--- src/rtl/rv_mem_pkg.sv ---
// Shared MEM-stage definitions: RV32I load/store funct3 codes,
// FSM state encoding, load-type flags and small decode helpers.
package rv_mem_pkg;

   localparam logic [2:0] F3_LB  = 3'b000;
   localparam logic [2:0] F3_LH  = 3'b001;
   localparam logic [2:0] F3_LW  = 3'b010;
   localparam logic [2:0] F3_LBU = 3'b100;
   localparam logic [2:0] F3_LHU = 3'b101;
   localparam logic [2:0] F3_SB  = 3'b000;
   localparam logic [2:0] F3_SH  = 3'b001;
   localparam logic [2:0] F3_SW  = 3'b010;

   typedef enum logic [1:0] {
      S_IDLE = 2'd0,
      S_REQ  = 2'd1,
      S_RSP  = 2'd2,
      S_DONE = 2'd3
   } state_e;

   typedef struct packed {
      logic lb;
      logic lbu;
      logic lh;
      logic lhu;
      logic lw;
   } ld_type_t;

   function automatic logic f3_legal(
      input logic       we,
      input logic [2:0] f3
   );
      logic ok;
      if (we) begin
         ok = (f3 == F3_SB) || (f3 == F3_SH) ||
              (f3 == F3_SW);
      end else begin
         ok = (f3 == F3_LB)  || (f3 == F3_LH)  ||
              (f3 == F3_LW)  || (f3 == F3_LBU) ||
              (f3 == F3_LHU);
      end
      return ok;
   endfunction

   function automatic ld_type_t ld_decode(
      input logic [2:0] f3
   );
      ld_type_t t;
      t = '0;
      case (f3)
         F3_LB:   t.lb  = 1'b1;
         F3_LBU:  t.lbu = 1'b1;
         F3_LH:   t.lh  = 1'b1;
         F3_LHU:  t.lhu = 1'b1;
         F3_LW:   t.lw  = 1'b1;
         default: t = '0;
      endcase
      return t;
   endfunction

endpackage

--- src/rtl/store_align.sv ---
// Store lane alignment: replicates rs2 across byte lanes, builds the
// byte-enable mask and flags misaligned half/word accesses.
// Ports: funct3_i, off_i, rs2_i -> be_o, wdata_o, misalign_o.
module store_align
   import rv_mem_pkg::*;
(
   input  logic [2:0]  funct3_i,
   input  logic [1:0]  off_i,
   input  logic [31:0] rs2_i,
   output logic [3:0]  be_o,
   output logic [31:0] wdata_o,
   output logic        misalign_o
);

   logic is_b;
   logic is_h;
   logic is_w;

   // Size field is shared by loads and stores, so misalign
   // is valid for both directions.
   assign is_b = funct3_i[1:0] == F3_SB[1:0];
   assign is_h = funct3_i[1:0] == F3_SH[1:0];
   assign is_w = funct3_i[1:0] == F3_SW[1:0];

   always_comb begin
      be_o       = 4'b0000;
      wdata_o    = '0;
      misalign_o = 1'b0;
      unique case (1'b1)
         is_b: begin
            be_o    = 4'b0001 << off_i;
            wdata_o = {4{rs2_i[7:0]}};
         end
         is_h: begin
            be_o       = 4'b0011 << off_i;
            wdata_o    = {2{rs2_i[15:0]}};
            misalign_o = off_i[0];
         end
         is_w: begin
            be_o       = 4'b1111;
            wdata_o    = rs2_i;
            misalign_o = |off_i;
         end
         default: begin
            be_o = 4'b0000;
         end
      endcase
   end

endmodule

--- src/rtl/dmem_access_unit.sv ---
// MEM-stage data-memory access controller: one load/store per op,
// req/gnt/rvalid handshake, pipeline stall, timeout and load capture.
// Ports: req_* from EX/MEM; dmem_* to/from data memory; stall/fault
// to the pipeline; ld_* raw word, offset and type for load extraction.
module dmem_access_unit
   import rv_mem_pkg::*;
#(
   parameter int ADDR_W  = 32,
   parameter int TIMEOUT = 255,
   parameter int TO_W    = 8
) (
   input  logic              clk,
   input  logic              rst_n,
   input  logic              req_valid,
   input  logic              req_we,
   input  logic [2:0]        req_funct3,
   input  logic [ADDR_W-1:0] req_addr,
   input  logic [31:0]       req_wdata,
   output logic              stall,
   output logic              fault,
   output logic              dmem_req,
   output logic              dmem_we,
   output logic [ADDR_W-1:0] dmem_addr,
   output logic [3:0]        dmem_be,
   output logic [31:0]       dmem_wdata,
   input  logic              dmem_gnt,
   input  logic              dmem_rvalid,
   input  logic [31:0]       dmem_rdata,
   output logic              ld_valid,
   output logic [31:0]       ld_data,
   output logic [1:0]        ld_off,
   output logic              ld_lb,
   output logic              ld_lbu,
   output logic              ld_lh,
   output logic              ld_lhu,
   output logic              ld_lw
);

   state_e            state_q;
   state_e            state_d;
   logic [TO_W-1:0]   cnt_q;
   logic [TO_W-1:0]   cnt_d;
   logic              fault_q;
   logic              fault_d;
   logic              we_q;
   logic [2:0]        f3_q;
   logic [ADDR_W-1:0] addr_q;
   logic [1:0]        off_q;
   logic [3:0]        be_q;
   logic [31:0]       wdata_q;
   logic [31:0]       ld_data_q;
   logic [1:0]        ld_off_q;
   ld_type_t          ld_type_q;

   logic              latch;
   logic              cap;
   logic              op_ok;
   logic              to_hit;
   logic [3:0]        sa_be;
   logic [31:0]       sa_wdata;
   logic              sa_mis;

   store_align u_align (
      .funct3_i   (req_funct3),
      .off_i      (req_addr[1:0]),
      .rs2_i      (req_wdata),
      .be_o       (sa_be),
      .wdata_o    (sa_wdata),
      .misalign_o (sa_mis)
   );

   assign op_ok  = f3_legal(req_we, req_funct3) && !sa_mis;
   // cnt_q counts cycles already spent in REQ/RSP, so this is
   // the last permitted cycle of the access.
   assign to_hit = cnt_q == TO_W'(TIMEOUT - 1);

   always_comb begin
      state_d = state_q;
      cnt_d   = cnt_q;
      fault_d = fault_q;
      latch   = 1'b0;
      cap     = 1'b0;
      unique case (state_q)
         S_IDLE: begin
            if (req_valid) begin
               latch = 1'b1;
               if (op_ok) begin
                  fault_d = 1'b0;
                  cnt_d   = '0;
                  state_d = S_REQ;
               end else begin
                  fault_d = 1'b1;
                  state_d = S_DONE;
               end
            end
         end
         S_REQ: begin
            cnt_d = cnt_q + TO_W'(1);
            if (dmem_gnt) begin
               state_d = we_q ? S_DONE : S_RSP;
            end else if (to_hit) begin
               fault_d = 1'b1;
               state_d = S_DONE;
            end
         end
         S_RSP: begin
            cnt_d = cnt_q + TO_W'(1);
            if (dmem_rvalid) begin
               cap     = 1'b1;
               state_d = S_DONE;
            end else if (to_hit) begin
               fault_d = 1'b1;
               state_d = S_DONE;
            end
         end
         S_DONE: begin
            state_d = S_IDLE;
         end
         default: begin
            state_d = S_IDLE;
         end
      endcase
   end

   always_ff @(posedge clk or negedge rst_n) begin
      if (!rst_n) begin
         state_q <= S_IDLE;
         cnt_q   <= '0;
         fault_q <= 1'b0;
      end else begin
         state_q <= state_d;
         cnt_q   <= cnt_d;
         fault_q <= fault_d;
      end
   end

   always_ff @(posedge clk or negedge rst_n) begin
      if (!rst_n) begin
         we_q    <= 1'b0;
         f3_q    <= 3'b000;
         addr_q  <= '0;
         off_q   <= 2'b00;
         be_q    <= 4'b0000;
         wdata_q <= '0;
      end else if (latch) begin
         we_q    <= req_we;
         f3_q    <= req_funct3;
         addr_q  <= {req_addr[ADDR_W-1:2], 2'b00};
         off_q   <= req_addr[1:0];
         be_q    <= req_we ? sa_be : 4'b0000;
         wdata_q <= sa_wdata;
      end
   end

   // Load results persist across stores and faults until the
   // next load's data returns.
   always_ff @(posedge clk or negedge rst_n) begin
      if (!rst_n) begin
         ld_data_q <= '0;
         ld_off_q  <= 2'b00;
         ld_type_q <= '0;
      end else if (cap) begin
         ld_data_q <= dmem_rdata;
         ld_off_q  <= off_q;
         ld_type_q <= ld_decode(f3_q);
      end
   end

   // rst_n gates stall so a held req_valid cannot keep the
   // pipeline frozen while the unit is being reset.
   assign stall      = rst_n && req_valid &&
                       (state_q != S_DONE);
   assign dmem_req   = state_q == S_REQ;
   assign dmem_we    = dmem_req && we_q;
   assign dmem_addr  = dmem_req ? addr_q : '0;
   assign dmem_be    = dmem_req ? be_q : 4'b0000;
   assign dmem_wdata = dmem_req ? wdata_q : '0;

   assign fault    = (state_q == S_DONE) && fault_q;
   assign ld_valid = (state_q == S_DONE) && !fault_q &&
                     !we_q;
   assign ld_data  = ld_data_q;
   assign ld_off   = ld_off_q;
   assign ld_lb    = ld_type_q.lb;
   assign ld_lbu   = ld_type_q.lbu;
   assign ld_lh    = ld_type_q.lh;
   assign ld_lhu   = ld_type_q.lhu;
   assign ld_lw    = ld_type_q.lw;

endmodule

--- config.mk ---
export PLATFORM = asap7
export DESIGN_NAME = dmem_access_unit
export DESIGN_NICKNAME = d
export VERILOG_FILES = /design/src/rtl/rv_mem_pkg.sv /design/src/rtl/store_align.sv /design/src/rtl/dmem_access_unit.sv
export SDC_FILE = /design/constraint.sdc
export NUM_CORES = 1
export LEC_CHECK = 0
export BUFFER_PORTS_ARGS = -buffer_cell BUFx4_ASAP7_75t_R
export CORE_MARGIN = 2
export CORE_UTILIZATION = 50
export CORNER = BC
export CTS_CLUSTER_DIAMETER = 20
export CTS_CLUSTER_SIZE = 12
export DETAILED_ROUTE_END_ITERATION = 7
export GPL_TIMING_DRIVEN = 0
export PLACE_DENSITY_LB_ADDON = 0.3
export SLEW_MARGIN = 20
export SYNTH_ARGS = -nofsm -noshare
export SYNTH_HDL_FRONTEND = slang
export SYNTH_HIERARCHICAL = 1
export SYNTH_MINIMUM_KEEP_SIZE = 0
export SYNTH_SLANG_ARGS = --single-unit
--- constraint.sdc ---
# times in ps, capacitances in fF
create_clock -name clk -period 218 [get_ports clk]
set_input_delay 21.8 -clock clk [delete_from_list [all_inputs] [get_ports clk]]
set_output_delay 21.8 -clock clk [all_outputs]
set_load 5 [all_outputs]
# Word-level counts from Yosys, hierarchy flattened
# Cells that the tools add are included.
dict set report totals {
  ff_bits 122
  word_cells 95
  output_inout_bits 112
  input_bits 105
}
dict set report classes {
  n_reduce_logical 24
  shifts 2
  add_sub_neg 1
  n_eq_ne 19
  mux 33
}
# operator n
set ops {}
lappend ops {{32-bit case mux with 3 select lines} 1}
lappend ops {{32-bit two-way mux} 2}
lappend ops {{1-bit two-way mux} 16}
lappend ops {{8-bit two-way mux} 2}
lappend ops {{8-bit case mux with 2 select lines} 1}
lappend ops {{3-bit equality test (second input constant)} 4}
lappend ops {{4-bit case mux with 3 select lines} 1}
lappend ops {{2-bit two-way mux} 5}
lappend ops {{2-bit != test (second input constant)} 5}
lappend ops {{8-bit by 1-bit adder with 8-bit output (second input constant)} 1}
lappend ops {{8-bit equality test (second input constant)} 1}
lappend ops {{4-bit two-way mux} 2}
lappend ops {{2-bit case mux with 4 select lines} 1}
lappend ops {{1-bit logical AND} 7}
lappend ops {{2-bit equality test (second input constant)} 3}
lappend ops {{3-bit by 1-bit equality test with 1-bit output (second input constant)} 2}
lappend ops {{3-bit by 2-bit equality test with 1-bit output (second input constant)} 2}
lappend ops {{3-bit logical NOT} 2}
lappend ops {{2-bit by 1-bit equality test with 1-bit output (second input constant)} 2}
lappend ops {{2-bit logical NOT} 2}
lappend ops {{1-bit logical OR} 4}
lappend ops {{4-bit AND reduction} 1}
lappend ops {{2-bit OR reduction} 2}
lappend ops {{1-bit by 2-bit left shift with 4-bit output (first input constant)} 1}
lappend ops {{7 further kinds} 9}

# Logic depth before layout (Yosys ltp)
# Gate-level depths: netlist of the first run.
dict set report depth {
  word_depth 10
  mapped_depth 7
  depth_no_buf 7
}

# By module
# The synthesis of the first run kept the hierarchy.
# mod seq_area_each_um2 n_inst cells_per_inst area_per_inst_um2
set modules_own_cells {}
lappend modules_own_cells {dmem_access_unit 46.248 1 564 83.937}
lappend modules_own_cells {store_align 0.000 1 86 9.156}

# Worst setup path after synthesis of the first run
# OpenSTA, ideal clock, no wires.
dict set report synth_timing {
  path_kind {register to output}
  startpoint {reg state_q[0]}
  endpoint {out dmem_addr[10]}
  slack_ps 43.5
  required_ps 196.2
  path_stages_with_launch 7
  arrival_ps 152.7
  path_buffers 3
  path_cell_list {DFFASRHQNx1 BUFx4f INVx3 NAND2x1 BUFx3 BUFx3 NOR2x1}
}
dict set report synth_between {
  elab_chain_cells 2
}
# element line
set synth_rtl {}
lappend synth_rtl {{from (decl)} dmem_access_unit.sv:39} ;# state_e state_q;
lappend synth_rtl {{from (signal assigned)} dmem_access_unit.sv:131} ;# state_q <= state_d;
lappend synth_rtl {{2-bit by 1-bit equality test with 1-bit output} dmem_access_unit.sv:173} ;# assign dmem_req = state_q == S_REQ;
lappend synth_rtl {{32-bit two-way mux} dmem_access_unit.sv:175} ;# assign dmem_addr = dmem_req ? addr_q : '0;
lappend synth_rtl {{to (decl)} dmem_access_unit.sv:23} ;# output logic [ADDR_W-1:0] dmem_addr,
# No other way between the ends.

# Final worst setup path of the first run
dict set report layout_timing {
  startpoint {reg state_q[0]}
  endpoint {out dmem_wdata[14]}
}
dict set report layout_between {
  elab_chain_cells 2
}
# element line
set layout_rtl {}
lappend layout_rtl {{2-bit by 1-bit equality test with 1-bit output} dmem_access_unit.sv:173}
lappend layout_rtl {{32-bit two-way mux} dmem_access_unit.sv:177} ;# assign dmem_wdata = dmem_req ? wdata_q : '0;
lappend layout_rtl {{to (decl)} dmem_access_unit.sv:25} ;# output logic [31:0] dmem_wdata,
# No other way between the ends.

==> impl_metrics.ini, run 1 <==
[setup_path]
path_class = reg -> out
worst_path_most_repeated_cell = BUFx6f_ASAP7_75t_R
cp.buffers_inverters = 5
crit_family = buffers and inverters
timing.critical_path.required_ps = 196
timing.critical_path.arrival_ps = 216
critical-path-max-stage-delay_ps = 45
slowest_stage = DFFASRHQNx1_ASAP7_75t_R
startpoint_type = flop
crit_fanout = 10
critical_path.cell_chain = BUFx6f, INVx6, NAND2x2, BUFx6f, BUFx6f, NOR2x1, BUFx4
end_kind = output port

[placement]
placement.setup.worst_slack_ps = 5.38
detailed_place_hpwl_um = 1880
globalplace.congestion = 0.558
port_buffers = 214

[route]
drt-wirelength-per-cell_um = 2.15
detail_route.drc_violations = 0
route.vias.total = 8055
detailroute.wirelength.m3_um = 1320
drt_first_pass_iters = 4
m2_wire_length_um = 890
drt_wl_total_um = 2720
vias_per_cell = 6.35
detail-route-antenna-nets = 0
m4RoutedLength_um = 388
first_iter_violations = 212

[die]
die_height_um = 17.6
start_util = 0.519
chipWidth_um = 17.6
ioPinCount = 217
die_area_um2 = 311
core_region_area_um2 = 179
placement_rows = 49

[clock_tree]
skew_pair_late_insertion_delay_ps = 62
tritoncts = done
cts_buffers = 17
clk_transition_reported_paths_ps = 11
clockBufferDepth = 2
cts-htree-levels = 4
cts_num_sinks = 122
clk_root_buffer_cell = BUFx4_ASAP7_75t_R

[sta]
report.final.setup_viol = 62
worstMarginPinSlew_ps = 65.0
clock_skew_ps = 3.63
setup_tns_ps = -942
timing.max_slew.rel_slack = 0.797
timing.final.crit_period_ps = 237
timing.fmax_mhz = 4210
number_of_failing_hold_endpoints_at_the_final_stage = 0
timing.final.ws_setup_ps = -19.5
final-max-slew-violation-count = 0
grt_setup_unrepaired = true
min_period_over_period = 1.09

[synth]
ys_top_cells_by_area = DFFASRHQNx1_ASAP7_75t_R, NOR2x1_ASAP7_75t_R, AO21x1_ASAP7_75t_R
yosysWarningCount = 33
post_synth_instance_area_um2 = 93.1
async_sr_flop_fraction = 1.00
ys_seq_elements = 122
synth_top_cell_area_share = 0.497
synth_top_cells_by_count = NOR2x1_ASAP7_75t_R, AO21x1_ASAP7_75t_R, DFFASRHQNx1_ASAP7_75t_R
synth_cells = 650
ys_types = 37
postSynth.topFlopCell = DFFASRHQNx1_ASAP7_75t_R
synth_sequential_area_ratio = 0.497
synth.avg_cell_area_um2 = 0.143
synth_top_area_cell = DFFASRHQNx1_ASAP7_75t_R
yosysMostFrequentCell = NOR2x1_ASAP7_75t_R

[global_route]
first_global_vias = 7445
maximum_number_of_pins_on_one_net_before_global_route_repair = 124
grt_util_all_layers = 0.103
grt_pass1_wl_um = 4040
remaining_global_route_overflow = 0

[finish]
share_of_the_core_filled_with_cells_in_the_final_layout = 0.796
flow.area_growth_from_synthesis_pct = 53.2
layout.nets = 1264
drive_gt1_frac = 0.471
number_of_antenna_cells_inserted = 0
layout.filler_cells = 803

[power]
total_power_mw = 5.33
total_leakage_power_nw = 77.9
p_per_cell_area_nw_per_um2 = 37400
peakVddDrop_uv = 11100

[status]
outcome = finished, violations left
violations_in_the_final_reports = setup timing

[flow_run]
timing.max_cap.violations = 0

[hold_path]
type_of_the_worst_min_delay_path = in -> reg
[final cells by class]
type | count | area (um2) | area share
plain buffers | 40 | 4.68 | 0.0328
inverters | 60 | 2.74 | 0.0192
repair buffers | 368 | 34.8 | 0.244
flip-flops and latches | 122 | 46.2 | 0.324
tie cells | 124 | 5.42 | 0.0380
well taps | 98 | 2.86 | 0.0200
clock inverters | 4 | 0.306 | 0.00215
multi-input cells | 426 | 40.6 | 0.284
clock buffers | 26 | 5.03 | 0.0353
[routing by layer]
metal,vias to the layer above,GRT usage,part of all wire
M1,3000,-,-
M2,4286,0.218,0.33
M3,642,0.204,0.48
M4,127,0.0496,0.14
M5,0,0.0314,0.047
M6,0,0,0
M7,-,0,0
[layout by cell type (no fill, tap or decap), types with 2 or more instances in the layout]
cell / instances
AOI21x1_ASAP7_75t_R: 2
AND2x2_ASAP7_75t_R: 65
OAI21x1_ASAP7_75t_R: 2
BUFx4_ASAP7_75t_R: 189
BUFx2_ASAP7_75t_R: 159
NAND2x1_ASAP7_75t_R: 9
AND4x1_ASAP7_75t_R: 7
BUFx16f_ASAP7_75t_R: 2
DFFASRHQNx1_ASAP7_75t_R: 122
AND2x4_ASAP7_75t_R: 2
AO22x2_ASAP7_75t_R: 13
BUFx12f_ASAP7_75t_R: 3
AO21x2_ASAP7_75t_R: 2
BUFx4f_ASAP7_75t_R: 4
NOR2x1_ASAP7_75t_R: 129
BUFx3_ASAP7_75t_R: 16
BUFx10_ASAP7_75t_R: 16
AOI211x1_ASAP7_75t_R: 2
BUFx6f_ASAP7_75t_R: 38
TIELOx1_ASAP7_75t_R: 2
NOR2x2_ASAP7_75t_R: 5
BUFx8_ASAP7_75t_R: 2
TIEHIx1_ASAP7_75t_R: 122
OA211x2_ASAP7_75t_R: 3
OR2x2_ASAP7_75t_R: 2
XNOR2x1_ASAP7_75t_R: 3
INVx1_ASAP7_75t_R: 57
BUFx12_ASAP7_75t_R: 5
AND3x1_ASAP7_75t_R: 12
AO22x1_ASAP7_75t_R: 13
AO21x1_ASAP7_75t_R: 130
OR4x1_ASAP7_75t_R: 2
INVx3_ASAP7_75t_R: 4
OA21x2_ASAP7_75t_R: 13
[what timing repair did]
| item | 4_1_cts | 5_1_grt |
|---|---|---|
| setup buffers | 6 | 0 |
| endpoints found under the hold margin | 106 | 127 |
| setup endpoints to repair | 63 | 64 |
| hold buffers | 135 | 9 |
| cloned | 2 | 0 |
| gates resized for setup | 40 | 42 |
[sequential cells by signal, summed over array words and instances, names as in the netlist]
register	count
ld_lh	1
we_q	1
cnt_q	8
be_q	4
ld_lbu	1
ld_off	2
fault_q	1
f3_q	3
addr_q	30
ld_lb	1
state_q	2
ld_data	32
ld_lhu	1
ld_lw	1
off_q	2
wdata_q	32
[cells by family (layout without fill, tap and decap cells)]
| kind of cell | after synthesis | after routing | share of synthesized area |
|---|---|---|---|
| AO/OA/AOI/OAI | 183 | 183 | 0.194 |
| XOR/XNOR | 5 | 5 | 0.00908 |
| buffers and inverters | 100 | 498 | 0.0702 |
| flip-flops | 122 | 122 | 0.497 |
| other | 2 | 124 | 0.000940 |
| AND/OR/NAND/NOR | 238 | 238 | 0.229 |
[final timing paths]
kind	startpoint	to	slack [ps]	depth (start not counted)
setup / recovery	state_q[0]	dmem_wdata[14]	-19	7
hold / removal	dmem_rdata[25]	ld_data[25]	2	4
setup reg to reg	state_q[0]	ld_data[13]	24	6
min in group asynchronous	rst_n	ld_data[17]	13	5
max in group asynchronous	rst_n	wdata_q[13]	144	6
hold reg to reg	ld_data[1]	ld_data[1]	48	2
[power breakdown]
part | switching, mW | total [mW] | internal [mW] | leakage (nW)
clock | 0.342 | 0.989 | 0.647 | 4.95
combinational | 1.39 | 2.69 | 1.31 | 59.2
sequential | 0.289 | 1.65 | 1.36 | 13.7
[through the flow]
stage / area, um2 / cells / hold WS, ps
2_1_floorplan: 98.4 / 772 / 4.90
3_3_place_gp: 123 / 1084 / 42.2
3_5_place_dp: 123 / 1084 / 42.3
4_1_cts: 140 / 1257 / 0.139
5_1_grt: 143 / 1268 / 0.0810
6_report: 143 / 1268 / 2.30
[worst register-to-register path, stage by stage (launching register included)]
cell and delay [ps]:
DFFASRHQNx1_ASAP7_75t_R 45, BUFx6f_ASAP7_75t_R 17, BUFx3_ASAP7_75t_R 19, AND3x1_ASAP7_75t_R 31, BUFx2_ASAP7_75t_R 31, AND2x2_ASAP7_75t_R 23
AO21x1_ASAP7_75t_R 12
Power figures use the tool's default switching activity.
==> run 2: changes to the inputs <==
--- a/config.mk
+++ b/config.mk
@@ -6,6 +6,8 @@
 export NUM_CORES = 1
 export LEC_CHECK = 0
 export BUFFER_PORTS_ARGS = -buffer_cell BUFx4_ASAP7_75t_R
+export CAP_MARGIN = 20
+export CORE_ASPECT_RATIO = 1.25
 export CORE_MARGIN = 2
 export CORE_UTILIZATION = 50
 export CORNER = BC
@@ -14,7 +16,6 @@
 export DETAILED_ROUTE_END_ITERATION = 7
 export GPL_TIMING_DRIVEN = 0
 export PLACE_DENSITY_LB_ADDON = 0.3
-export SLEW_MARGIN = 20
 export SYNTH_ARGS = -nofsm -noshare
 export SYNTH_HDL_FRONTEND = slang
 export SYNTH_HIERARCHICAL = 1
==> run 2 against run 1 <==
Against the previous run:
- the flow finishes with violations (hold timing, setup timing)
- clock skew decreased by 0.068 ps
- final cell count grew 1.0%
- sequential power about the same
- die area up 0.21%
- largest cell class unchanged
- largest power group unchanged
==> impl_metrics.ini, run 2 (synthesis results as in run 1) <==
[status]
violations_in_the_final_reports = hold timing, setup timing
outcome = finished, violations left

[sta]
timing.hold.ws_ps = -3.07
timing.final.crit_period_ps = 240
min_period_over_period = 1.10
clock_skew_ps = 3.57
final-max-slew-violation-count = 0
report.final.setup_viol = 64
timing.max_slew.rel_slack = 0.0800
timing.final.ws_setup_ps = -22.3
number_of_failing_hold_endpoints_at_the_final_stage = 1
timing.fmax_mhz = 4160
grt_setup_unrepaired = true
worstMarginPinSlew_ps = 294

[setup_path]
timing.critical_path.arrival_ps = 219
critical-path-max-stage-delay_ps = 46
slowest_stage = DFFASRHQNx1_ASAP7_75t_R
path_class = reg -> out
crit_family = buffers and inverters
worstRegToRegCells = 6
end_kind = output port
startpoint_type = flop
regToRegSetupSlack_ps = 23
worst_path_most_repeated_cell = BUFx6f_ASAP7_75t_R
worst_r2r_startpoint = state_q[1]
critical_path.cell_chain = BUFx6f, INVx6, NAND2x2, BUFx6f, BUFx6f, NOR2x1, BUFx4
cp.depth = 7
cp.buffers_inverters = 5
timing.critical_path.required_ps = 196
crit_fanout = 10
reg2reg_to = ld_data[14]

[die]
die_area_um2 = 312
core_region_area_um2 = 180
chipWidth_um = 16.2
die_height_um = 19.3
start_util = 0.516
placement_rows = 55
ioPinCount = 217

[power]
pwr-share-comb = 0.511
power.sequential.fraction = 0.316
switching_share = 0.388
p_per_cell_area_nw_per_um2 = 37000
peakVddDrop_uv = 9470
cellInternalPower_mw = 3.21
switching_power_mw = 2.03
total_leakage_power_nw = 76.1
power.clock.fraction = 0.173

[placement]
detailed_place_hpwl_um = 1920
port_buffers = 214
globalplace.congestion = 0.584
dpl_cell_area_um2 = 123

[clock_tree]
clockBufferDepth = 2
clk_transition_reported_paths_ps = 11
skew_pair_late_insertion_delay_ps = 61
cts_buffers = 17
cts_num_sinks = 122
cts-htree-levels = 4
clk_root_buffer_cell = BUFx4_ASAP7_75t_R
tritoncts = done

[global_route]
first_global_vias = 7545
grt_util_all_layers = 0.103
grt_pass1_wl_um = 4100
maximum_number_of_pins_on_one_net_before_global_route_repair = 124
remaining_global_route_overflow = 0

[route]
detail_route.drc_violations = 0
vias_per_cell = 6.25
detail-route-antenna-nets = 0
first_iter_violations = 218
drt-wirelength-per-cell_um = 2.09
route.vias.total = 8008
drt_wl_total_um = 2680
drt_first_pass_iters = 4

[finish]
layout.filler_cells = 826
layout.nets = 1263
drive_gt1_frac = 0.471
layout.cells.most_common_list = BUFx4_ASAP7_75t_R, BUFx2_ASAP7_75t_R, AO21x1_ASAP7_75t_R, NOR2x1_ASAP7_75t_R
layout_commonest_cell = BUFx4_ASAP7_75t_R
fin_area_um2 = 142
number_of_antenna_cells_inserted = 0
flow.area_growth_from_synthesis_pct = 52.2

[flow_run]
timing.max_cap.violations = 0

[hold_path]
type_of_the_worst_min_delay_path = in -> async
run 2: worst max-delay path by stage:
stage	start	to	slack (ps)
3_5_place_dp	req_funct3[1]	cnt_q[7]	7
4_1_cts	state_q[0]	dmem_wdata[13]	-21
3_3_place_gp	req_funct3[1]	cnt_q[7]	8
6_report	state_q[0]	dmem_addr[11]	-22
5_1_grt	state_q[0]	dmem_addr[5]	-28
2_1_floorplan	state_q[0]	dmem_addr[10]	43
run 2: repair_timing:
action,CTS,global route
gates resized for setup,42,22
endpoints found under the setup margin,63,64
hold buffers,135,8
pin swaps,0,0
cloned,2,0
setup buffers,7,1
hold endpoints to repair,106,12
run 2: per-stage QoR:
stage / util / TNS, ps / total power, mW / worst slack [ps] / instances
detailed placement: 0.684 / 0 / 4.10 / 6.73 / 1096
floorplan: - / 0 / 3.38 / 43.5 / 772
global placement: 0.684 / 0 / 4.08 / 7.73 / 1096
finish: 0.785 / -1072 / 5.24 / -22.3 / 1281
CTS: 0.778 / -1079 / 5.20 / -20.8 / 1272
global route: 0.785 / -1514 / 5.39 / -28.5 / 1281
run 2: layout make-up:
| type | instances | area, um2 | share of cell area |
|---|---|---|---|
| timing repair buffer | 367 | 33.9 | 0.239 |
| tie | 124 | 5.42 | 0.0383 |
| clock buffer | 23 | 4.13 | 0.0291 |
| sequential | 122 | 46.2 | 0.327 |
| tap | 110 | 3.21 | 0.0226 |
| clock inverter | 9 | 0.773 | 0.00546 |
| inverter | 60 | 2.74 | 0.0194 |
| buffer | 40 | 4.68 | 0.0330 |
| multi-input combinational | 426 | 40.6 | 0.286 |
run 2: routing by layer:
layer  GRT usage  vias to the layer above  wire length [um]
M4        0.0544                      136               388
M6             0                        0                 0
M3         0.215                      672              1320
M7             0                        -                 0
M2         0.201                     4200               837
M1             -                     3000                 -
M5        0.0343                        0               135
run 2: power groups by stage:
stage | logic (mW) | clock network, mW | registers, mW
finish | 2.68 | 0.907 | 1.65
global route | 2.77 | 0.942 | 1.67
CTS | 2.64 | 0.912 | 1.65
detailed placement | 2.44 | 0 | 1.66
global placement | 2.42 | 0 | 1.65
floorplan | 1.75 | 0 | 1.63
run 2: worst reg2reg max path: stages, from the launching register on:
cell and delay (ps):
DFFASRHQNx1_ASAP7_75t_R 47, BUFx3_ASAP7_75t_R 19, INVx1_ASAP7_75t_R 16, AND3x1_ASAP7_75t_R 34, BUFx2_ASAP7_75t_R 31, AND2x2_ASAP7_75t_R 22
AO21x1_ASAP7_75t_R 12
==> run 3: changes to the inputs <==
--- a/config.mk
+++ b/config.mk
@@ -15,7 +15,7 @@
 export CTS_CLUSTER_SIZE = 12
 export DETAILED_ROUTE_END_ITERATION = 7
 export GPL_TIMING_DRIVEN = 0
-export PLACE_DENSITY_LB_ADDON = 0.3
+export PLACE_DENSITY = 0.78
 export SYNTH_ARGS = -nofsm -noshare
 export SYNTH_HDL_FRONTEND = slang
 export SYNTH_HIERARCHICAL = 1
==> run 3 against run 2 <==
Against the previous run:
- the flow finishes with violations (slew limit, setup timing)
- register-to-register slack gained 4 ps
- sequential share of layout area decreased by 1.8 points
- first-iteration DRC count fell by 6.4%
- sequential cell count stayed put
- global-route usage increased by 0.31 points
- design area is 5.9% higher
- combinational power is 12% higher
- non-clock buffer count is 19 higher
- critical path depth did not move
- count of clock-buffer cells in the layout decreased by 1
==> impl_metrics.ini, run 3 (synthesis results as in run 1) <==
[finish]
share_of_the_core_filled_with_cells_in_the_final_layout = 0.832
number_of_antenna_cells_inserted = 0
instances_no_fill = 1300
layout.cells.most_common_list = BUFx2_ASAP7_75t_R, BUFx4_ASAP7_75t_R, AO21x1_ASAP7_75t_R, DFFASRHQNx1_ASAP7_75t_R, TIEHIx1_ASAP7_75t_R
layout_commonest_cell = BUFx2_ASAP7_75t_R
drive_gt1_frac = 0.519
layout.nets = 1282
flow.area_growth_from_synthesis_pct = 61.2
layout.filler_cells = 747

[global_route]
maximum_number_of_pins_on_one_net_before_global_route_repair = 124
remaining_global_route_overflow = 0
first_global_vias = 7582
grt_util_all_layers = 0.106
grt_pass1_wl_um = 4210

[sta]
timing.fmax_mhz = 4220
setup_tns_ps = -1047
timing.final.ws_setup_ps = -19.2
number_of_failing_hold_endpoints_at_the_final_stage = 0
min_period_over_period = 1.09
report.final.setup_viol = 63
timing.max_slew.rel_slack = -0.184
clock_skew_ps = 3.11
timing.final.crit_period_ps = 237
final-max-slew-violation-count = 70
worstMarginPinSlew_ps = 379
grt_setup_unrepaired = true

[route]
drt_first_pass_iters = 4
first_iter_violations = 204
drt-wirelength-per-cell_um = 2.23
route.vias.total = 8318
detail_route.drc_violations = 0
detail-route-antenna-nets = 0
m2_wire_length_um = 913
m4RoutedLength_um = 367
detailroute.wirelength.m3_um = 1480
drt_wl_total_um = 2900
vias_per_cell = 6.40

[power]
switching_power_mw = 2.25
power.sequential.fraction = 0.302
peakVddDrop_uv = 10000
p_per_cell_area_nw_per_um2 = 37900
cellInternalPower_mw = 3.44
total_power_mw = 5.69
power.clock.fraction = 0.169
pwr-share-comb = 0.529
total_leakage_power_nw = 85.9
switching_share = 0.396

[clock_tree]
cts_num_sinks = 122
cts_buffers = 17
skew_pair_late_insertion_delay_ps = 62
clockBufferDepth = 2
tritoncts = done
clk_transition_reported_paths_ps = 11
cts-htree-levels = 4
clk_root_buffer_cell = BUFx4_ASAP7_75t_R

[placement]
place_inst = 1096
globalplace.congestion = 0.585
detailed_place_hpwl_um = 1940
port_buffers = 214

[flow_run]
timing.max_cap.violations = 0

[die]
placement_rows = 55
die_area_um2 = 312
die_height_um = 19.3
start_util = 0.516
chipWidth_um = 16.2
core_region_area_um2 = 180
ioPinCount = 217

[status]
outcome = finished, violations left
violations_in_the_final_reports = slew limit, setup timing

[setup_path]
startpoint_type = flop
end_kind = output port
timing.critical_path.arrival_ps = 215
worstRegToRegCells = 6
path_class = reg -> out
crit_fanout = 5
timing.critical_path.required_ps = 196

[hold_path]
type_of_the_worst_min_delay_path = in -> async
## run 3: path summary, 6_finish.rpt
kind                                      from             end  slack [ps]
worst min-delay path                     rst_n        cnt_q[5]         0.1
worst max-delay path                state_q[0]  dmem_wdata[30]         -19
worst min register to register         be_q[2]         be_q[2]          48
min in group clk                dmem_rdata[22]     ld_data[22]           2
worst max register to register      state_q[0]      addr_q[10]          27
max in group asynchronous                rst_n     wdata_q[31]         115
## run 3: per-stage QoR
step           worst slack, ps  hold slack (ps)  instance area [um2]
6_report                 -19.2           0.0973                  150
5_1_grt                  -25.8           -0.104                  150
4_1_cts                  -21.0            0.108                  144
3_5_place_dp              7.83             42.3                  123
3_3_place_gp              7.42             42.2                  123
2_1_floorplan             43.5             4.90                 98.4
## run 3: layout make-up
class / count / area [um2] / share of cell area
Tap cell: 110 / 3.21 / 0.0214
Tie cell: 124 / 5.42 / 0.0362
Clock buffer: 22 / 4.26 / 0.0284
Clock inverter: 10 / 1.15 / 0.00768
Buffer: 40 / 5.15 / 0.0343
Inverter: 60 / 2.74 / 0.0183
Timing Repair Buffer: 386 / 38.5 / 0.257
Sequential cell: 122 / 46.2 / 0.308
Multi-Input combinational cell: 426 / 43.3 / 0.289
## run 3: timing repair
item                                    CTS  global route
cloned                                    3             5
endpoints found under the setup margin   63            65
endpoints found under the hold margin   106            37
pin swaps                                 0             1
setup buffers                             5             1
gates resized for setup                 146            89
hold buffers                            137            21
## run 3: power groups by stage
stage               clock (mW)  sequential, mW  combinational, mW
global route             0.995            1.73               3.11
detailed placement           0            1.66               2.44
floorplan                    0            1.63               1.75
finish                   0.961            1.72               3.01
CTS                      0.964            1.66               2.78
global placement             0            1.65               2.43
## run 3: layer usage
layer,vias up,share of wire,GRT usage
M5,4,0.046,0.0306
M2,4481,0.31,0.210
M4,130,0.13,0.0529
M7,-,0,0
M6,0,0,0
M3,665,0.51,0.224
M1,3038,-,-
## run 3: critical path, stage by stage (launching register included)
cell                     delay [ps]
DFFASRHQNx1_ASAP7_75t_R          45
BUFx6f_ASAP7_75t_R               17
INVx6_ASAP7_75t_R                 5
NAND2x2_ASAP7_75t_R              17
BUFx6f_ASAP7_75t_R               23
BUFx12f_ASAP7_75t_R              17
NOR2x2_ASAP7_75t_R                8
BUFx6f_ASAP7_75t_R               15
